File: src/rtl/stopwatch_bcd.sv
// stopwatch_bcd
//
// Four-digit BCD stopwatch, 00.00 to 99.99 s at 10 ms resolution, feeding a
// four-digit seven-segment display driver.
//
// Two raw push-buttons are synchronized, debounced and turned into one-cycle
// press pulses. A small run/stop state machine advances the count. A
// prescaler generates the 10 ms count ticks.
//
// Parameters
//   TICK_DIV  : clk cycles per 10 ms count tick
//   DB_CYCLES : consecutive stable synchronized cycles needed to accept a
//               button level change
//
// Ports
//   clk      in   system clock, rising edge
//   reset    in   asynchronous, active-high, clears every register
//   btn_ss   in   raw start/stop button, active-high, asynchronous to clk
//   btn_clr  in   raw clear button, active-high, asynchronous to clk
//   disp_num out  [3:0] hundredths, [7:4] tenths, [11:8] seconds ones,
//                 [15:12] seconds tens (one BCD digit per nibble)
//   dp_out   out  active-low decimal points, constant 4'b1011
//   running  out  high while the count is running
//   overflow out  high once the count saturated at 99.99, sticky until clear

module stopwatch_bcd #(
   parameter int TICK_DIV  = 500000,
   parameter int DB_CYCLES = 1000000
) (
   input  logic        clk,
   input  logic        reset,
   input  logic        btn_ss,
   input  logic        btn_clr,
   output logic [15:0] disp_num,
   output logic [3:0]  dp_out,
   output logic        running,
   output logic        overflow
);

   // Widths are guarded so a divider or debounce length of 1 still gets a
   // one-bit counter instead of a zero-width vector.
   localparam int PW = (TICK_DIV > 1) ? $clog2(TICK_DIV) : 1;
   localparam int DW = (DB_CYCLES > 1) ? $clog2(DB_CYCLES) : 1;

   localparam logic [PW-1:0] PRE_MAX = PW'(TICK_DIV - 1);
   localparam logic [DW-1:0] DB_MAX  = DW'(DB_CYCLES - 1);

   // ---------------------------------------------------------------------
   // Button front end
   // Index 0 is start/stop and index 1 is clear. Both paths are identical:
   // a 2-flop synchronizer, then a debouncer, then a registered rising-edge
   // pulse.
   // ---------------------------------------------------------------------
   logic [1:0]    raw;
   logic [1:0]    sync1;
   logic [1:0]    sync2;
   logic [1:0]    lvl;
   logic [1:0]    lvl_d;
   logic [1:0]    press;
   logic [DW-1:0] dbc [2];

   assign raw = {btn_clr, btn_ss};

   for (genvar g = 0; g < 2; g++) begin : g_btn
      always_ff @(posedge clk or posedge reset) begin
         if (reset) begin
            sync1[g] <= 1'b0;
            sync2[g] <= 1'b0;
            lvl[g]   <= 1'b0;
            lvl_d[g] <= 1'b0;
            press[g] <= 1'b0;
            dbc[g]   <= '0;
         end else begin
            sync1[g] <= raw[g];
            sync2[g] <= sync1[g];
            // Any return to the accepted level restarts the stability
            // count, so a glitch shorter than DB_CYCLES is dropped.
            if (sync2[g] == lvl[g]) begin
               dbc[g] <= '0;
            end else if (dbc[g] == DB_MAX) begin
               lvl[g] <= sync2[g];
               dbc[g] <= '0;
            end else begin
               dbc[g] <= dbc[g] + DW'(1);
            end
            lvl_d[g] <= lvl[g];
            // The pulse is asserted in the cycle after lvl rises. A release
            // does not produce a pulse.
            press[g] <= lvl[g] & ~lvl_d[g];
         end
      end
   end

   logic ss_pulse;
   logic clr_pulse;

   assign ss_pulse  = press[0];
   assign clr_pulse = press[1];

   // ---------------------------------------------------------------------
   // Run/stop state machine and count datapath
   // ---------------------------------------------------------------------
   typedef enum logic [1:0] {
      S_IDLE = 2'd0,
      S_RUN  = 2'd1,
      S_STOP = 2'd2
   } state_t;

   state_t        state;
   state_t        state_n;
   logic [PW-1:0] pre;
   logic [PW-1:0] pre_n;
   logic [15:0]   digits_n;
   logic          ovf_n;
   logic          tick;

   // BCD increment with ripple carry: each digit at 9 wraps to 0 and passes
   // the carry upward. Saturation at 99.99 is handled by the caller, so this
   // function never sees 9999.
   function automatic logic [15:0] bcd_inc(input logic [15:0] d);
      logic [15:0] r;
      logic        carry;
      r     = d;
      carry = 1'b1;
      for (int i = 0; i < 4; i++) begin
         if (carry) begin
            if (d[i*4 +: 4] == 4'd9) begin
               r[i*4 +: 4] = 4'd0;
            end else begin
               r[i*4 +: 4] = d[i*4 +: 4] + 4'd1;
               carry       = 1'b0;
            end
         end
      end
      return r;
   endfunction

   always_comb begin
      state_n  = state;
      pre_n    = pre;
      digits_n = disp_num;
      ovf_n    = overflow;
      tick     = (state == S_RUN) && (pre == PRE_MAX);

      if (clr_pulse) begin
         // Clear has priority over start/stop, and any start/stop pulse in
         // the same cycle is discarded.
         state_n  = S_IDLE;
         pre_n    = '0;
         digits_n = '0;
         ovf_n    = 1'b0;
      end else begin
         case (state)
            S_IDLE: begin
               if (ss_pulse) begin
                  state_n = S_RUN;
               end
            end
            S_RUN: begin
               if (tick) begin
                  pre_n = '0;
                  if (disp_num == 16'h9999) begin
                     // The count saturates here and never wraps to 00.00.
                     ovf_n   = 1'b1;
                     state_n = S_STOP;
                  end else begin
                     digits_n = bcd_inc(disp_num);
                  end
               end else begin
                  pre_n = pre + PW'(1);
               end
               // A stop that coincides with a tick keeps that tick's
               // increment.
               if (ss_pulse) begin
                  state_n = S_STOP;
               end
            end
            S_STOP: begin
               // The prescaler is held while stopped, so a resume continues
               // the partial 10 ms period.
               if (ss_pulse && !overflow) begin
                  state_n = S_RUN;
               end
            end
            default: begin
               state_n = S_IDLE;
            end
         endcase
      end
   end

   always_ff @(posedge clk or posedge reset) begin
      if (reset) begin
         state    <= S_IDLE;
         pre      <= '0;
         disp_num <= '0;
         overflow <= 1'b0;
         running  <= 1'b0;
      end else begin
         state    <= state_n;
         pre      <= pre_n;
         disp_num <= digits_n;
         overflow <= ovf_n;
         // Registered from the next-state value, so running changes on the
         // same edge as the state register.
         running  <= (state_n == S_RUN);
      end
   end

   // The decimal point sits after the seconds-ones digit (active-low).
   assign dp_out = 4'b1011;

endmodule

File: config.mk
export PLATFORM = asap7
export DESIGN_NAME = stopwatch_bcd
export DESIGN_NICKNAME = d
export VERILOG_FILES = /design/src/rtl/stopwatch_bcd.sv
export SDC_FILE = /design/constraint.sdc
export NUM_CORES = 1
export LEC_CHECK = 0
export ABC_AREA = 0
export BUFFER_PORTS_ARGS = -buffer_cell BUFx2_ASAP7_75t_R
export CORE_UTILIZATION = 61
export CORNER = BC
export DETAILED_ROUTE_END_ITERATION = 10
export PLACE_DENSITY = 0.89
export SLEW_MARGIN = 20
export SYNTH_ARGS = -nofsm -noshare
export SYNTH_HDL_FRONTEND = slang
export SYNTH_SLANG_ARGS = --single-unit
File: constraint.sdc
# times in ps, capacitances in fF
create_clock -name clk -period 320 [get_ports clk]
set_input_delay 80 -clock clk [delete_from_list [all_inputs] [get_ports clk]]
set_output_delay 80 -clock clk [all_outputs]
set_load 10 [all_outputs]
* After elaboration in Yosys (flattened, before gate mapping) *
Cells that the tools add are included.

cells by class
  add/sub/neg operators = 7
  equality and inequality tests = 14
  multiplexer cells = 46
  bitwise operators = 6
  reduce and logical (&&, ||, !) cells = 17

operator list
  kind                   number
  $mux 20                4
  $mux 16                4
  $mux 19                3
  $add 20x1->20 const B  2
  $eq 20x20->1 const B   2
  $mux 4                 7
  $mux 1                 21
  $add 19x1->19 const B  1
  $eq 19x19->1 const B   1
  $add 4x1->4 const B    4
  $eq 16x16->1 const B   1
  $eq 4x4->1 const B     4
  $mux 2                 6
  $reduce_and 4->1       3
  $reduce_bool 2->1      6
  $pmux 2 s3             1
  $reduce_and 3->1       2
  $eq 2x1->1 const B     2
  $not 1->1              4
  $reduce_and 2->1       2
  $and 1x1->1            2
  $eq 1x1->1             2
  $eq 2x2->1 const B     1
  $logic_and 1x1->1      2
  3 further kinds        3

word-level totals
  register bits after elaboration = 89
  bits of input ports = 4
  output and inout bits = 22
  logic and storage cells = 110

* Logic depth before layout (Yosys ltp) *
Gate-level depths: netlist of the first run.

  word-level depth = 21
  depth in mapped cells = 7
  mapped depth without buffers = 6

* Worst setup path before layout of the first run *
OpenSTA, ideal clock, no wires.

  path kind = reg-to-reg
  start = register dbc[0] in the netlist's numbering
  end = register dbc[17] in the netlist's numbering
  setup time = 14.6 ps
  arrival = 249.0 ps
  required time = 305.4 ps
  slack = 56.4 ps
  stages on the path, launching flop included = 8
  buffers on the path = 1
  period minus slack after synthesis = 263.6 ps
  cells stage by stage = DFFASRHQNx1 > OR5x1 > OR5x1 > BUFx3 > OR4x2 > OR3x2 > XOR2x2 > AND2x2

on the way
  cells in the longest elaborated chain, start to end = 3
  elaborated cells between the ends (all ways) = 4
  those cells by class = add/sub: 1; eq/ne: 1; mux: 2

ends and longest elaborated chain
  what                                                  RTL line  text
  start: declaration                                    60        logic [DW-1:0] dbc [2];
  start signal: indexed assignment                      84        dbc[g] <= dbc[g] + DW'(1);
  $add 20x1->20 / $eq 20x20->1 (equally long branches)  84, 80
  $mux 20 *                                             80        end else if (dbc[g] == DB_MAX) begin
  $mux 20 *                                             78        if (sync2[g] == lvl[g]) begin

Mark *: on every way between the ends. The rest lies on a longest branch, timed or not.
A chain may end at the register's enable or synchronous reset.

* Worst setup path after layout of the first run *
Same ends and word-level chain as after synthesis.

==> run summary, run 1 <==
Final Critical Period - 279.2 ps
Post-cts hold buffer count - 0
First-pass GRT wire length - 1792 µm
Starting Density - 0.6201
Hold path depth - 1
Final Setup Violations - 0
Top_reg_cell synth - DFFASRHQNx1
Synth warnings - 1
Crit-path cells - OR5x1 -> OR5x1 -> OR4x2 -> OR3x2 -> XOR2x2 -> AND2x2
CP startpoint kind - flip-flop
Number of global-route vias before repair - 4074
Most frequent cell after synthesis - DFFASRHQNx1
Crit path DAT - 316 ps
CTS Sinks - 88
Max-Slew Margin vs Limit - 0.5848
Slowest-stage cell, CP - DFFASRHQNx1
DPL Wire Length - 775.4 µm
Die Footprint - 153.1 µm²
Slew Limit Fails - 0
RePlAce Congestion - 0.5631
Final #Nets - 550
Final Cycle Share - 0.8726
Vias - 4445
Largest net degree at the start of global routing - 42
Yosys top cell area share - 0.5083
Drt drc - 0
CTS clk-pin slew, worst paths - 31 ps
Synth Register Bits - 88
Die height - 12.37 µm
Worst reg2reg path depth - 6
Post_cts resized - 0
DRT antenna net count - 0
Distinct cells, synth - 32
Most common cell on crit path - OR5x1
MaxCap Viol Count - 0
Wirelength per Cell - 1.668 µm
DR pass1 iterations - 3
TritonCTS clock tree - done
Gate Count Post-Synth - 436
DIE WIDTH - 12.37 µm
Num CTS Buffers - 9
Worst setup EP type - flip-flop
Worst Skew - 4.725 ps
Setup tns final - 0 ps
Reg2Reg Setup Slack - 41 ps
Synth top area cells - DFFASRHQNx1 51%, AND3x1 6.5%, NAND2x1 4.5%, AND2x2 3.3%, OR3x1 3.3%
Core box area - 105.8 µm²
Ports - 26
Hold/Removal Path Class - in2reg
VDD IR max - 3.178 mV
Global route overflow - 0
Static leakage - 34.10 nW
Top cells by count, synth - 88 x DFFASRHQNx1, 49 x AND3x1, 46 x INVx1, 34 x NAND2x1
Area Growth Syn to Fin - 12.89%
WS Path Type - reg2reg
Total Routing Usage GR - 0.08768
Row Count - 38
Synthesized area per cell - 0.1505 µm²
Tightest hold margin - 26.38 ps
Unrepaired setup endpoints after global routing - false
Worst-path fanout max - 7
Post-CTS Setup Inserts - 0
Number of port buffers - 21
Worst-Skew Late Latency - 49 ps
CTS Root Cell - BUFx2
Share of cells above drive strength 1 - 0.2269
DR vias/cell - 7.089
Run status - finished clean
Cell taking the most area after synthesis - DFFASRHQNx1
Fraction of registers with async set/reset - 1.000
Top layer in use - M5
Power Dens Cells - 6847 nW/µm²
Final hold violations - 0
Deepest level of the CTS H-tree - 3
Worst-Margin Slew - 132.9 ps
M3 Wirelength - 562 µm
Fmax - 3581 MHz
Detail Route M4 WL - 95 µm
Initial drt markers - 142
M2 Wirelength - 364 µm
Total Wirelength - 1046 µm
CP required - 357 ps
N_diodes - 0
Cell Area, Synth - 65.63 µm²
Slowest stage delay, CP - 58 ps
CTS Buffer Depth - 2
Sequential share of the synthesized area - 0.5083
cell type report:
type	instances	area, µm²
sequential	88	33.36
fill	518	31.74
multi-input combinational	285	29.06
tie	92	4.024
tap	76	2.216
inverter	46	2.027
timing repair buffer	24	1.852
clock buffer	12	1.239
clock inverter	4	0.3062
state kept, by name, summed over array words and instances, names as in the netlist:
register   cells
pre           19
disp_num      16
dbc           40
ss_pulse       1
state          1
sync1          2
overflow       1
clr_pulse      1
running        1
lvl_d          2
lvl            2
sync2          2
stage by stage:
stage                 util  instance area (µm²)  total power, mW  setup slack, ps  cells
floorplan                -                69.56           0.2758            56.41    526
global placement    0.6855                72.54           0.2783            51.43    611
detailed placement  0.6855                72.54           0.2789            46.86    611
CTS                 0.7001                74.08           0.5093            41.48    627
global route        0.7001                74.08           0.5238            35.55    627
finish              0.7001                74.08           0.5072            40.76    627
layout by cell type, fill, tap and decap left out:
cell	instances
DFFASRHQNx1	88
TIELOx1	1
NOR3x1	2
OA21x2	8
BUFx8	2
XNOR2x1	1
AND2x2	25
AO21x1	12
AO32x1	1
AND4x1	19
BUFx6f	1
OR3x4	2
OAI21x1	17
AND5x1	3
OA211x2	8
NOR2x1	6
BUFx12	1
INVx3	3
OR4x1	13
XNOR2x2	8
XOR2x2	12
INVx4	1
INVx1	45
OR5x1	11
OR3x1	25
OR2x4	3
AOI211x1	3
BUFx3	2
AND3x1	49
AND2x4	1
TIEHIx1	91
INVx2	1
OR2x2	15
AOI21x1	5
OR3x2	1
NAND2x1	34
BUFx2	30
OR4x2	1
kinds of logic after synthesis:
| family | after synthesis | share of synthesized area |
|---|---|---|
| other | 2 | 0.001333 |
| XOR/XNOR | 21 | 0.05154 |
| flip-flops | 88 | 0.5083 |
| buffers and inverters | 61 | 0.04754 |
| AO/OA/AOI/OAI | 54 | 0.09154 |
| AND/OR/NAND/NOR | 210 | 0.2997 |
path summary, 6_finish.rpt:
path,startpoint,end
max,dbc[0],dbc[17]
min,btn_clr,sync1[1]
max reg2reg,dbc[0],dbc[17]
min reg2reg,sync1[1],sync2[1]
max in group asynchronous,reset,pre[0]
min in group asynchronous,reset,dbc[22]
where the power goes:
part	internal (mW)	switching, mW
registers	0.233	0.00369
clock network	0.0945	0.141
logic	0.00741	0.0271
critical path: cells and delay by family, from the launching register on:
family | cells | cell delay (ps)
flip-flops | 1 | 58
XOR/XNOR | 1 | 26
AND/OR/NAND/NOR | 5 | 182
metal layers:
| layer | track usage | vias to the layer above |
|---|---|---|
| M1 | - | 1629 |
| M2 | 0.1941 | 2494 |
| M3 | 0.1897 | 289 |
| M4 | 0.02316 | 33 |
| M5 | 0.02177 | 0 |
| M6 | 0 | 0 |
| M7 | 0 | - |
Power figures use the tool's default switching activity.
==> run 2, diff against run 1 <==
--- a/config.mk
+++ b/config.mk
@@ -7,10 +7,12 @@
 export LEC_CHECK = 0
 export ABC_AREA = 0
 export BUFFER_PORTS_ARGS = -buffer_cell BUFx2_ASAP7_75t_R
-export CORE_UTILIZATION = 61
+export CORE_UTILIZATION = 32
 export CORNER = BC
+export CTS_BUF_LIST = BUFx16f_ASAP7_75t_R
+export CTS_CLUSTER_DIAMETER = 5
 export DETAILED_ROUTE_END_ITERATION = 10
-export PLACE_DENSITY = 0.89
+export PLACE_DENSITY = 0.57
 export SLEW_MARGIN = 20
 export SYNTH_ARGS = -nofsm -noshare
 export SYNTH_HDL_FRONTEND = slang
==> run 2 against run 1 <==
Critical path depth did not move. Hold slack better by 5.3 ps. Register-to-register slack better by 2 ps. Global-route usage fell by 3.4 points. Maximum frequency grew 0.71%. Largest power group is now the clock network. Die area up 74%. First-iteration DRC count is 53% lower. Cell count is 4.5% higher. Clock skew decreased by 1.5 ps. Combinational power about the same. Total power increased by 43%. Clock-buffer cell count down 3.
==> run summary, run 2 (synthesis gave the netlist of run 1 again) <==
Run status - finished clean
Num CTS Buffers - 9 (unchanged)
Share of cells above drive strength 1 - 0.2269 (unchanged)
Min-delay src - sync1[0]
CP startpoint kind - flip-flop
Slowest stage delay, CP - 53 ps (-5 ps)
Final #Nets - 550 (unchanged)
Number of global-route vias before repair - 3995 (-1.9%)
MaxCap Viol Count - 0 (unchanged)
Reg2Reg Launch Point - dbc[0]
Commonest non-fill, non-tap cell in the layout - TIEHIx1
Vias - 4318 (-2.9%)
Worst Skew - 3.209 ps (-1.517 ps)
Critical Path Start - dbc[0]
DR pass1 iterations - 2 (-1)
Min-Delay Endpoint - sync2[0]
CP required - 344 ps (-13 ps)
CTS Buffer Depth - 2 (unchanged)
DRT antenna net count - 0 (unchanged)
Crit-path leading delay family - simple AND/OR/NAND/NOR gates
Buf/Inv on CP - 0 (unchanged)
WS Path Type - reg2reg
Max FFs per register - 40 (unchanged)
RePlAce Congestion - 0.5614 (-0.30%)
DPL Wire Length - 813.9 µm (+5.0%)
Total Routing Usage GR - 0.05347 (-0.03421)
Static leakage - 36.48 nW (+7.0%)
Global route overflow - 0 (unchanged)
Starting Density - 0.3279 (-0.2923)
Hold/Removal Path Class - reg2reg
Wirelength per Cell - 1.725 µm (+3.4%)
Power Dens Cells - 9466 nW/µm² (+38%)
Crit path DAT - 301 ps (-15 ps)
Row Count - 52 (+37%)
Setup tns final - 0 ps (unchanged)
Final hold violations - 0 (unchanged)
Top reg by flops - dbc
Deepest level of the CTS H-tree - 3 (unchanged)
Number of port buffers - 21 (unchanged)
DR vias/cell - 6.592 (-7.0%)
Die Footprint - 266.3 µm² (+74%)
Unrepaired setup endpoints after global routing - false
VDD IR max - 3.357 mV (+5.6%)
Worst reg2reg path depth - 6 (unchanged)
Final Critical Period - 277.3 ps (-1.967 ps)
Top flop regs - dbc x40, pre x19, disp_num x16
DIE WIDTH - 16.32 µm (+32%)
Slowest-stage cell, CP - DFFASRHQNx1
First-pass GRT wire length - 1866 µm (+4.1%)
Core box area - 200.2 µm² (+89%)
Post-cts hold buffer count - 0 (unchanged)
Worst-Skew Late Latency - 39 ps (-10 ps)
CTS Sinks - 88 (unchanged)
TritonCTS clock tree - done
Area Growth Syn to Fin - 17.15%
Worst-path fanout max - 7 (unchanged)
Largest net degree at the start of global routing - 38 (-9.5%)
N_diodes - 0 (unchanged)
Post-CTS Setup Inserts - 0 (unchanged)
Ports - 26 (unchanged)
Hold path depth - 1 (unchanged)
Most frequent cells in the layout - 91 x TIEHIx1, 88 x DFFASRHQNx1, 49 x AND3x1
Crit-path cells - OR5x1 -> OR5x1 -> OR4x2 -> OR3x2 -> XOR2x2 -> AND2x2
Fmax - 3607 MHz (+0.71%)
Drt drc - 0 (unchanged)
Final Setup Violations - 0 (unchanged)
Most common cell on crit path - OR5x1
Reg2Reg Setup Slack - 43 ps (+2 ps)
Slew Limit Fails - 0 (unchanged)
Worst setup EP type - flip-flop
Final Cycle Share - 0.8665 (-0.006147)
Initial drt markers - 67 (-53%)
Die height - 16.32 µm (+32%)
Placement Cell Area - 73.41 µm² (+1.2%)
Pwr Total - 727.8 µW (+43%)
Post_cts resized - 0 (unchanged)
Max-Slew Margin vs Limit - 0.6012 (+0.01638)
CTS clk-pin slew, worst paths - 9 ps (-22 ps)
CTS Root Cell - BUFx16f
Worst reg2reg path endpoint - dbc[17]
Final instance area - 76.88 µm² (+3.8%)
Total Wirelength - 1130 µm (+8.0%)
Worst-Margin Slew - 127.6 ps (-5.243 ps)
## run 2: cell types whose count changed in the layout (fill, tap and decap cells not counted)
| cell | before | now |
|---|---|---|
| BUFx12 | 1 | 0 |
| BUFx16f | 0 | 9 |
| BUFx2 | 30 | 21 |
| BUFx3 | 2 | 1 |
| BUFx6f | 1 | 2 |
| BUFx8 | 2 | 0 |
| INVx2 | 1 | 2 |
| INVx3 | 3 | 2 |
| INVx4 | 1 | 2 |
| INVx5 | 0 | 2 |
## run 2: final cells by class
type / count / area [µm²]
fillers: 955 / 123.3
flip-flops and latches: 88 / 33.36
multi-input cells: 285 / 29.06
tie cells: 92 / 4.024
well taps: 104 / 3.033
clock buffers: 9 / 2.887
inverters: 46 / 2.027
repair buffers: 24 / 1.910
clock inverters: 7 / 0.5832
## run 2: worst max path at each step
stage | endpoint | slack (ps) | cells after the start
2_1_floorplan | dbc[17] | 56 | 7
3_3_place_gp | dbc[17] | 49 | 6
3_5_place_dp | dbc[17] | 47 | 6
4_1_cts | dbc[17] | 44 | 6
5_1_grt | dbc[17] | 36 | 6
6_report | dbc[17] | 43 | 6
## run 2: power breakdown
group	leakage (nW)	switching [mW]	internal, mW
sequential	8.86	0.00370	0.236
clock	3.36	0.185	0.268
combinational	24.3	0.0273	0.00741
## run 2: stage by stage
step	utilization	hold slack, ps	cells	worst slack [ps]
4_1_cts	0.3841	31.28	655	43.83
3_5_place_dp	0.3668	31.05	639	46.74
3_3_place_gp	0.3668	31.11	639	48.98
6_report	0.3841	31.68	655	42.72
2_1_floorplan	-	30.83	526	56.41
5_1_grt	0.3841	32.81	655	35.90
## run 2: per-layer routing
metal	global-route usage	up-vias	routed length (µm)
M1	-	1628	-
M4	0.01304	35	65
M6	0	0	0
M7	0	-	0
M2	0.1203	2473	464
M5	0.02046	0	32
M3	0.1077	182	568
